===== config.mk =====
export PLATFORM = asap7
export DESIGN_NAME = ctl_status_writer
export DESIGN_NICKNAME = d
export VERILOG_FILES = /design/src/rtl/ctl_status_pkg.sv /design/src/rtl/ctl_status_writer_thermo_debounce.sv /design/src/rtl/ctl_status_writer.sv
export SDC_FILE = /design/constraint.sdc
export NUM_CORES = 1
export LEC_CHECK = 0
export CAP_MARGIN = 20
export CORE_ASPECT_RATIO = 1.1
export CORE_UTILIZATION = 40
export CORNER = BC
export DETAILED_ROUTE_END_ITERATION = 16
export DONT_BUFFER_PORTS = 1
export SYNTH_ARGS = -nofsm -noshare
export SYNTH_HDL_FRONTEND = slang
export SYNTH_SLANG_ARGS = --single-unit

===== constraint.sdc =====
# times in ps, capacitances in fF
create_clock -name CLK -period 260 [get_ports CLK]
set_clock_uncertainty 15 [all_clocks]
set_input_delay 26 -clock CLK [delete_from_list [all_inputs] [get_ports CLK]]
set_output_delay 26 -clock CLK [all_outputs]
set_load 2 [all_outputs]

===== src/rtl/ctl_status_pkg.sv =====
// ctl_status_pkg: shared BRAM address map, control-register bit positions and writer FSM states.
package ctl_status_pkg;
    typedef enum logic [2:0] {IDLE, RD_CTL, RD_WAIT, RD_LATCH, WR_INFO, WR_SYNC, WR_VER} state_t;
    localparam logic [8:0] ADDR_CTL_REG   = 9'h000;
    localparam logic [8:0] ADDR_FPGA_INFO = 9'h001;
    localparam logic [8:0] ADDR_SYNC_CNT  = 9'h002;
    localparam logic [8:0] ADDR_VERSION   = 9'h03F;
    localparam int CTL_FORCE_FAN_BIT = 4;
endpackage


===== src/rtl/ctl_status_writer_thermo_debounce.sv =====
// thermo_debounce: output follows the input only after DEBOUNCE consecutive samples at a new level.
module thermo_debounce #(
    parameter int DEBOUNCE = 16
) (
    input  logic clk,
    input  logic rst,
    input  logic d,
    output logic q
);
    localparam int CW = $clog2(DEBOUNCE) + 1;
    logic [CW-1:0] cnt;
    always_ff @(posedge clk or posedge rst) begin
        if (rst) begin
            q   <= 1'b0;
            cnt <= '0;
        end else if (d == q) begin
            cnt <= '0;
        end else if (cnt == CW'(DEBOUNCE - 1)) begin
            q   <= d;
            cnt <= '0;
        end else begin
            cnt <= cnt + 1'b1;
        end
    end
endmodule


===== src/rtl/ctl_status_writer.sv =====
// ctl_status_writer: periodically reads the control word and writes info/sync-count/version status words to BRAM.
// Optional THERMO debouncing is enabled with `define THERMO_DEBOUNCE_EN.
module ctl_status_writer
    import ctl_status_pkg::*;
#(
    parameter int          INTERVAL = 2048,
    parameter logic [15:0] VERSION  = 16'h0082,
    parameter int          DEBOUNCE = 16
) (
    input  logic        CLK,
    input  logic        RST,
    input  logic        THERMO,
    input  logic        SYNC_SET,
    output logic        BRAM_EN,
    output logic        BRAM_WE,
    output logic [8:0]  BRAM_ADDR,
    output logic [15:0] BRAM_DIN,
    input  logic [15:0] BRAM_DOUT,
    output logic        FAN_ACTIVE,
    output logic        SEQ_DONE
);
    localparam int CW = $clog2(INTERVAL);

    if (INTERVAL < 8 || DEBOUNCE < 1) begin : g_param_check
        $error("ctl_status_writer: INTERVAL must be >= 8 and DEBOUNCE >= 1");
    end

    state_t        state;
    logic [CW-1:0] cnt;
    logic [15:0]   sync_cnt;
    logic          force_fan;
    logic          thermo_q;
    logic          tick;
    logic          fan_bit;
    logic          force_next;
    logic          unused_dout;

    assign tick        = cnt == CW'(INTERVAL - 1);
    assign fan_bit     = BRAM_DOUT[CTL_FORCE_FAN_BIT];
    assign force_next  = (state == RD_LATCH) ? fan_bit : force_fan;
    assign unused_dout = ^(BRAM_DOUT & ~(16'd1 << CTL_FORCE_FAN_BIT));

`ifdef THERMO_DEBOUNCE_EN
    thermo_debounce #(.DEBOUNCE(DEBOUNCE)) u_thermo_debounce (
        .clk (CLK),
        .rst (RST),
        .d   (THERMO),
        .q   (thermo_q)
    );
`else
    always_ff @(posedge CLK or posedge RST) begin
        if (RST) thermo_q <= 1'b0;
        else     thermo_q <= THERMO;
    end
`endif

    always_ff @(posedge CLK or posedge RST) begin
        if (RST) begin
            state      <= IDLE;
            cnt        <= '0;
            sync_cnt   <= '0;
            force_fan  <= 1'b0;
            BRAM_EN    <= 1'b0;
            BRAM_WE    <= 1'b0;
            BRAM_ADDR  <= '0;
            BRAM_DIN   <= '0;
            FAN_ACTIVE <= 1'b0;
            SEQ_DONE   <= 1'b0;
        end else begin
            cnt        <= tick ? '0 : cnt + 1'b1;
            sync_cnt   <= sync_cnt + 16'(SYNC_SET);
            FAN_ACTIVE <= thermo_q | force_next;
            BRAM_EN    <= 1'b0;
            BRAM_WE    <= 1'b0;
            SEQ_DONE   <= 1'b0;
            case (state)
                IDLE: if (tick) begin
                    state     <= RD_CTL;
                    BRAM_EN   <= 1'b1;
                    BRAM_ADDR <= ADDR_CTL_REG;
                end
                RD_CTL:  state <= RD_WAIT;
                RD_WAIT: state <= RD_LATCH;
                RD_LATCH: begin
                    // read data arrives this cycle, so the info word uses it directly
                    state     <= WR_INFO;
                    force_fan <= fan_bit;
                    BRAM_EN   <= 1'b1;
                    BRAM_WE   <= 1'b1;
                    BRAM_ADDR <= ADDR_FPGA_INFO;
                    BRAM_DIN  <= {14'b0, thermo_q | fan_bit, thermo_q};
                end
                WR_INFO: begin
                    // value the counter holds at the start of the WR_SYNC cycle
                    state     <= WR_SYNC;
                    BRAM_EN   <= 1'b1;
                    BRAM_WE   <= 1'b1;
                    BRAM_ADDR <= ADDR_SYNC_CNT;
                    BRAM_DIN  <= sync_cnt + 16'(SYNC_SET);
                end
                WR_SYNC: begin
                    state     <= WR_VER;
                    BRAM_EN   <= 1'b1;
                    BRAM_WE   <= 1'b1;
                    BRAM_ADDR <= ADDR_VERSION;
                    BRAM_DIN  <= VERSION;
                end
                WR_VER: begin
                    state    <= IDLE;
                    SEQ_DONE <= 1'b1;
                end
                default: state <= IDLE;
            endcase
        end
    end
endmodule


==> out/results.txt, run 1 <==
status - finished, final reports clean
cts bufs inserted - 5
initial drt markers - 93
sequential area share after synthesis - 0.5637
area leader, netlist - DFFASRHQNx1
Final Hold Viols - 0
chip height - 12.09 um
Max clock buf depth - 2
CP arrival - 241 ps
number of clock sinks - 55
Synth Warn # - 1
antenna cell count - 0
Syn-to-layout area delta - 15.33%
maximum VDD drop - 4.692 mV
final antenna-violating net count - 0
synth top area cells - DFFASRHQNx1 (56%), XOR2x2 (6.1%), AO32x1 (4.1%)
Yosys cell types - 31
Clock transition at path regs - 36 ps
port bufs - 0
Critical Path RT - 287 ps
pwr/cell area - 14840 mW/mm2
register-to-register setup slack - 46 ps
static leakage - 0.01954 uW
first-pass GRT wire length - 987 um
vias in the first global route - 2141
core area - 91.17 um2
wire per inst - 1.602 um
crit path kind - reg2reg
fin crit share - 0.8248
fin crit period - 214.4 ps
Worst setup SP type - flip-flop
Tot GR Track Use - 0.05629
vias - 2213
num ports - 49
DP Worst Slack - 49.98 ps
Max FO, Critical Path - 13
Avg Inst Size Synth - 0.1629 um2
Die Wd - 11.17 um
Slew headroom - 0.6025
Hold WC Path Type - in2reg
unrepaired setup endpoints after global routing - no
Final Util - 0.4679
DRC - 0
number of fill cells in the layout - 482
total wire length - 591 um
layout cell share with drive strength beyond 1 - 0.2508
grt total ovfl - 0
Worst-Margin Slew - 127.2 ps
H-tree depth - 2
setup_tns - 0 ps
Clock Latency Late Sink - 44 ps
Setup Viol. Count Final - 0
fmax - 4663 MHz
Starting Density - 0.4057
Die ar. - 135.0 um2
cell row count - 37
crit path capture type - flip-flop
Post-Syn Instances - 227
#FFs+latches synth - 55
worst setup margin - 45.56 ps
via/cell ratio - 5.997
nets@finish - 314
CTS tree - built
Slew Limit Fails - 0
Yosys top cell area share - 0.5637
GP Congestion - 0.5046
DP HPWL - 414.5 um
1st-pass router iterations - 3
largest net degree at the start of global routing - 56
Post-Synthesis Cell Area - 36.99 um2
Root Driver - BUFx2
max_cap viols - 0
Post-CTS Setup Bufs - 0
## Yosys cell counts
library cell	number
BUFx3	1
XNOR2x2	1
AO32x2	1
XOR2x2	14
NAND2x1	4
OR4x1	11
TIELOx1	1
OR2x4	1
NAND3x1	1
OA211x2	3
OR2x6	1
AOI22x1	1
OR3x1	10
AOI21x1	1
NOR2x1	2
TIEHIx1	1
BUFx2	12
OR5x1	6
AO21x1	9
INVx2	2
OAI21x1	13
AND4x1	1
INVx1	31
DFFASRHQNx1	55
OR4x2	3
AO32x1	13
AND2x2	13
OR2x2	8
BUFx6f	1
OR3x2	1
AND3x1	5
## where the power goes
group | switching, uW | total (uW) | internal, uW
logic | 73.3 | 155 | 81.4
clock network | 102 | 166 | 64.0
registers | 44.6 | 313 | 268
## layer usage
metal	global-route usage	wire (um)	vias to the layer above
M7	0	0	-
M6	0	0	0
M5	0.01910	18	0
M4	0.02015	44	31
M3	0.1151	308	83
M2	0.1221	219	1254
M1	-	-	845
## cell families (layout without fill, tap and decap cells)
| logic type | count (synthesis) | count (layout) | synth area share |
|---|---|---|---|
| XOR/XNOR | 15 | 15 | 0.06504 |
| buffers and inverters | 47 | 59 | 0.06977 |
| other | 2 | 58 | 0.002365 |
| flip-flops | 55 | 55 | 0.5637 |
| AND/OR/NAND/NOR | 67 | 67 | 0.1758 |
| AO/OA/AOI/OAI | 41 | 41 | 0.1234 |
## layout by cell type, fill, tap and decap left out, drive strengths merged
cell	instances
OA211	3
AND2	13
AND4	1
TIEHI	55
AOI21	1
OAI21	13
NAND3	1
OR5	6
BUF	25
AND3	5
TIELO	3
XNOR2	1
OR4	14
XOR2	14
DFFASRHQN	55
AO32	14
AOI22	1
INV	34
AO21	9
OR2	10
OR3	11
NOR2	2
NAND2	4
## area by class of cell
type,instances,area [um2],share of cell area
Sequential cell,55,20.85,0.4887
Multi-Input combinational cell,123,13.47,0.3158
Tie cell,58,2.537,0.05947
Tap cell,74,2.158,0.05058
Inverter,33,1.473,0.03452
Timing Repair Buffer,18,1.371,0.03213
Clock buffer,7,0.7144,0.01675
Clock inverter,1,0.08748,0.002051
## sequential cells by signal, summed over array words and instances (netlist names)
name and count:
force_fan 1, state 3, FAN_ACTIVE 1, thermo_q 1
BRAM_WE 1, sync_cnt 16, cnt 11, BRAM_EN 1
SEQ_DONE 1, BRAM_ADDR 3, BRAM_DIN 16
## final timing paths
| check | from | end | cells after the start |
|---|---|---|---|
| worst min-delay path | SYNC_SET | sync_cnt[0] | 4 |
| worst max register to register | sync_cnt[3] | BRAM_DIN[10] | 4 |
| max in group asynchronous | RST | sync_cnt[0] | 4 |
| worst max-delay path | sync_cnt[3] | BRAM_DIN[10] | 4 |
| worst min register to register | cnt[0] | cnt[0] | 0 |
| min in group asynchronous | RST | cnt[2] | 4 |
## timing repair
action	in CTS	in global routing
hold buffers	14	0
resized for setup	0	0
hold endpoints to repair	69	0
## worst max-delay path: stages, from the launching register on
cell	delay (ps)
DFFASRHQNx1	59
OR2x2	24
OR4x2	50
OR4x1	33
AO32x2	28
## per-stage QoR
stage,power (uW),std cells,hold slack (ps),cell area (um2)
after floorplan,453.6,283,1.028,39.44
final,633.3,369,9.897,42.66
after global placement,465.3,347,1.078,40.84
after detailed placement,467.1,347,1.108,40.84
after CTS,637.2,369,8.476,42.66
after global routing,656.7,369,7.588,42.66
Note: power is estimated with default switching activity, not from simulation.
==> run 2: changes to the inputs <==
Clock period 260 ps to 215 ps, I/O delays scaled along.
==> out/results.txt, run 2 (synthesized netlist as in run 1, its figures left out) <==
setup_tns - 0 ps
cell row count - 37
vias - 2305
crit path capture type - flip-flop
via/cell ratio - 6.066
Max FO, Critical Path - 13
Slowest cell on crit path - DFFASRHQNx1
total wire length - 603 um
Syn-to-layout area delta - 17.46%
Final Cell Area - 43.45 um2
Max clock buf depth - 2
Clock Latency Late Sink - 44 ps
1st-pass router iterations - 3
Root Driver - BUFx2
unrepaired setup endpoints after global routing - no
Final Hold Viols - 0
cts bufs inserted - 5
largest net degree at the start of global routing - 24
DRC - 0
cell chain of the critical path - OR2x6 > OR4x2 > XOR2x2 > AO32x1
Register Area - 20.85 um2
vias in the first global route - 2183
Slew Limit Fails - 0
chip height - 12.09 um
fin crit period - 210.9 ps
Critical Path RT - 230 ps
Worst R2R End - BRAM_DIN[5]
CTS tree - built
pwr/cell area - 17170 mW/mm2
status - finished, final reports clean
number of clock sinks - 55
hold_sp - SYNC_SET
Tot GR Track Use - 0.05714
num ports - 49
R2R depth - 4
Slew headroom - 0.7580
Max stage delay on crit path - 52 ps
layout cell share with drive strength beyond 1 - 0.2778
fmax - 4742 MHz
most frequent cells in the layout - DFFASRHQNx1 (55), TIEHIx1 (55), INVx1 (31)
crit path kind - reg2reg
DP HPWL - 443.6 um
hold depth - 4
core area - 91.17 um2
Worst setup SP type - flip-flop
post-CTS sizing - 0
DP Area - 41.77 um2
Regs by FF count - BRAM_DIN: 16 flops, sync_cnt: 16 flops, cnt: 11 flops
grt total ovfl - 0
M4 WL - 43 um
Hold WC Path Type - in2reg
wire per inst - 1.587 um
Worst-Margin Slew - 77.45 ps
max_cap viols - 0
Final Util - 0.4766
maximum VDD drop - 5.464 mV
initial drt markers - 112
static leakage - 0.02047 uW
reg2reg start - sync_cnt[2]
port bufs - 0
Starting Density - 0.4057
GP Congestion - 0.5028
Clock transition at path regs - 34 ps
WL M2 - 226 um
Setup Viol. Count Final - 0
final antenna-violating net count - 0
first-pass GRT wire length - 1.000 mm
CP arrival - 226 ps
antenna cell count - 0
Die ar. - 135.0 um2
Die Wd - 11.17 um
H-tree depth - 2
multi-input combinational cell area - 13.47 um2
nets@finish - 326
number of fill cells in the layout - 484
DR WL M3 - 310 um
register-to-register setup slack - 4 ps
fin crit share - 0.9809
hold path endpoint - sync_cnt[0]
[run 2: cell count changes in the layout (fill, tap and decap cells not counted)]
cell    previous run  this run
BUFx2             19        22
BUFx8              2         0
BUFx3              4        13
INVx4              1         0
INVx3              0         1
BUFx6f             0         1
[run 2: worst max-delay path by stage]
stage	slack (ps)	depth (start not counted)	startpoint	end
floorplan	12	5	sync_cnt[1]	BRAM_DIN[10]
global placement	13	4	sync_cnt[2]	BRAM_DIN[14]
detailed placement	11	4	sync_cnt[2]	BRAM_DIN[14]
CTS	6	4	cnt[3]	cnt[10]
global route	0.8	4	cnt[3]	cnt[10]
finish	4	4	sync_cnt[2]	BRAM_DIN[5]
[run 2: power by group]
part	internal, uW	switching (uW)
clock	40.5	116
combinational	118	108
sequential	324	39.1
[run 2: what timing repair did]
item                      4_1_cts  5_1_grt
setup buffers                   0        0
hold endpoints to repair       32        0
hold buffers                   16        0
[run 2: layer usage]
metal | GRT usage | up-vias | part of all wire
M7 | 0 | - | 0
M6 | 0 | 0 | 0
M5 | 0.02244 | 0 | 0.038
M4 | 0.02015 | 28 | 0.071
M3 | 0.1158 | 90 | 0.51
M2 | 0.1228 | 1319 | 0.37
M1 | - | 868 | -
[run 2: stage by stage]
stage          cells  hold slack [ps]  total power [uW]  setup slack, ps
2_1_floorplan    283           -3.472             548.5            12.45
3_3_place_gp     357           -3.421             585.7            13.09
3_5_place_dp     357           -3.432             588.4            11.04
4_1_cts          380            2.576             752.5            5.989
5_1_grt          380           0.2134             776.0           0.7714
6_report         380            3.837             745.9            4.114
[run 2: worst max-delay path, delay by kind of cell (launching register included)]
| family | cells | cell delay, ps |
|---|---|---|
| AO/OA/AOI/OAI | 1 | 18 |
| XOR/XNOR | 1 | 34 |
| flip-flops | 1 | 52 |
| AND/OR/NAND/NOR | 2 | 74 |
[run 2: final cells by class]
cell class	count	share of cell area
inverters	33	0.03389
well taps	74	0.04966
repair buffers	30	0.05638
clock buffers	6	0.01007
flip-flops and latches	55	0.4799
tie cells	58	0.05839
multi-input cells	123	0.3101
clock inverters	1	0.001678
==> run 3: changes to the inputs <==
Settings changed: CORE_MARGIN set to 1.2.
==> out/results.txt, run 3 (synthesized netlist as in run 1, its figures left out) <==
internal power - 504.1 uW
register-to-register setup slack - 8 ps
CP Buf/Inv Count - 0
setup_tns - 0 ps
most frequent cells in the layout - DFFASRHQNx1 (55), TIEHIx1 (55), INVx1 (31)
M4 WL - 43 um
multi-input combinational cell area - 13.47 um2
fin crit share - 0.9639
cell row count - 36
wire per inst - 1.668 um
hold depth - 4
reg2reg start - sync_cnt[1]
WL M2 - 231 um
CTS tree - built
fin crit period - 207.2 ps
Die ar. - 144.4 um2
combinational share of power - 0.283
Final Cell Area - 43.30 um2
Max stage delay on crit path - 51 ps
GP Congestion - 0.5373
Worst setup SP type - flip-flop
nets@finish - 323
Root Driver - BUFx2
Starting Density - 0.4170
Net Sw Frac - 0.3476
cell chain of the critical path - OR2x6 > OR4x2 > OR5x1 > AO32x1
R2R depth - 4
Tot GR Track Use - 0.05472
1st-pass router iterations - 4
crit path kind - reg2reg
Register Area - 20.85 um2
port bufs - 0
DR WL M3 - 330 um
Critical Path RT - 241 ps
net load switching power - 268.6 uW
Setup Viol. Count Final - 0
Slowest cell on crit path - DFFASRHQNx1
Worst-Margin Slew - 122.0 ps
critical path launch point - sync_cnt[1]
Tot Pwr - 772.7 uW
Final Hold Slack - 2.869 ps
Hold WC Path Type - in2reg
DP Area - 41.57 um2
Regs by FF count - BRAM_DIN: 16 flops, sync_cnt: 16 flops, cnt: 11 flops
hold_sp - SYNC_SET
Die Wd - 11.57 um
Worst R2R End - BRAM_DIN[14]
first-pass GRT wire length - 1.032 mm
CP arrival - 233 ps
total wire length - 627 um
Max clock buf depth - 2
DP HPWL - 439 um
hold path endpoint - sync_cnt[0]
H-tree depth - 2
max_cap viols - 0
Final Hold Viols - 0
CP delay by family, top - simple AND/OR/NAND/NOR gates
core area - 88.70 um2
initial drt markers - 68
Slew Limit Fails - 0
Slew headroom - 0.6189
Syn-to-layout area delta - 17.07%
antenna cell count - 0
layout cell share with drive strength beyond 1 - 0.2730
Max FO, Critical Path - 13
unrepaired setup endpoints after global routing - no
Post-CTS Setup Bufs - 0
Clock transition at path regs - 37 ps
part of the power in registers - 0.476
cts bufs inserted - 5
vias - 2322
static leakage - 0.02044 uW
fmax - 4825 MHz
crit path capture type - flip-flop
via/cell ratio - 6.176
vias in the first global route - 2143
largest net degree at the start of global routing - 56
maximum VDD drop - 4.877 mV
DRC - 0
chip height - 12.49 um
clock share of power - 0.240
status - finished, final reports clean
grt total ovfl - 0
final antenna-violating net count - 0
number of fill cells in the layout - 473
number of clock sinks - 55
pwr/cell area - 17840 mW/mm2
num ports - 49
Clock Latency Late Sink - 44 ps
run 3: cell count changes in the layout (fill, tap and decap cells not counted):
cell	before	now
INVx5	0	1
INVx3	1	0
BUFx2	22	20
BUFx6f	1	0
BUFx8	0	1
run 3: worst max-delay path by stage:
stage                   end  slack [ps]  cells after the start
6_report       BRAM_DIN[14]           8                      4
5_1_grt        BRAM_DIN[14]           3                      4
4_1_cts        BRAM_DIN[14]          10                      4
3_5_place_dp   BRAM_DIN[14]          12                      4
3_3_place_gp   BRAM_DIN[14]          14                      4
2_1_floorplan  BRAM_DIN[10]          12                      5
run 3: power groups by stage:
stage	clock network, uW	registers [uW]	logic (uW)
after floorplan	0	373	176
after global placement	0	376	208
after detailed placement	0	376	210
after CTS	190	368	220
after global routing	200	373	231
final	186	368	219
run 3: routing by layer:
layer,vias up,global-route usage,share of wire
M1,863,-,-
M2,1336,0.1157,0.37
M3,100,0.1189,0.53
M4,23,0.01483,0.069
M5,0,0.01656,0.033
M6,0,0,0
M7,-,0,0
run 3: final cells by class:
| class | count | area share |
|---|---|---|
| Tie cell | 58 | 0.05859 |
| Multi-Input combinational cell | 123 | 0.3111 |
| Timing Repair Buffer | 27 | 0.04983 |
| Clock buffer | 7 | 0.01414 |
| Inverter | 33 | 0.03401 |
| Clock inverter | 1 | 0.002357 |
| Sequential cell | 55 | 0.4815 |
| Tap cell | 72 | 0.04848 |
run 3: tightest hold or removal path, stage by stage:
cell and delay (ps):
BUFx2 10, BUFx2 14, XNOR2x2 18, BUFx2 15
run 3: repair_timing:
item	in CTS	in global routing
endpoints found under the hold margin	72	0
hold buffers	14	0
gates resized for setup	0	0
run 3: per-stage QoR:
stage          worst slack [ps]    util  instances
2_1_floorplan             12.45       -        283
3_3_place_gp              13.95  0.4686        354
3_5_place_dp              12.46  0.4686        354
4_1_cts                   9.510  0.4882        376
5_1_grt                   3.297  0.4882        376
6_report                  7.766  0.4882        376
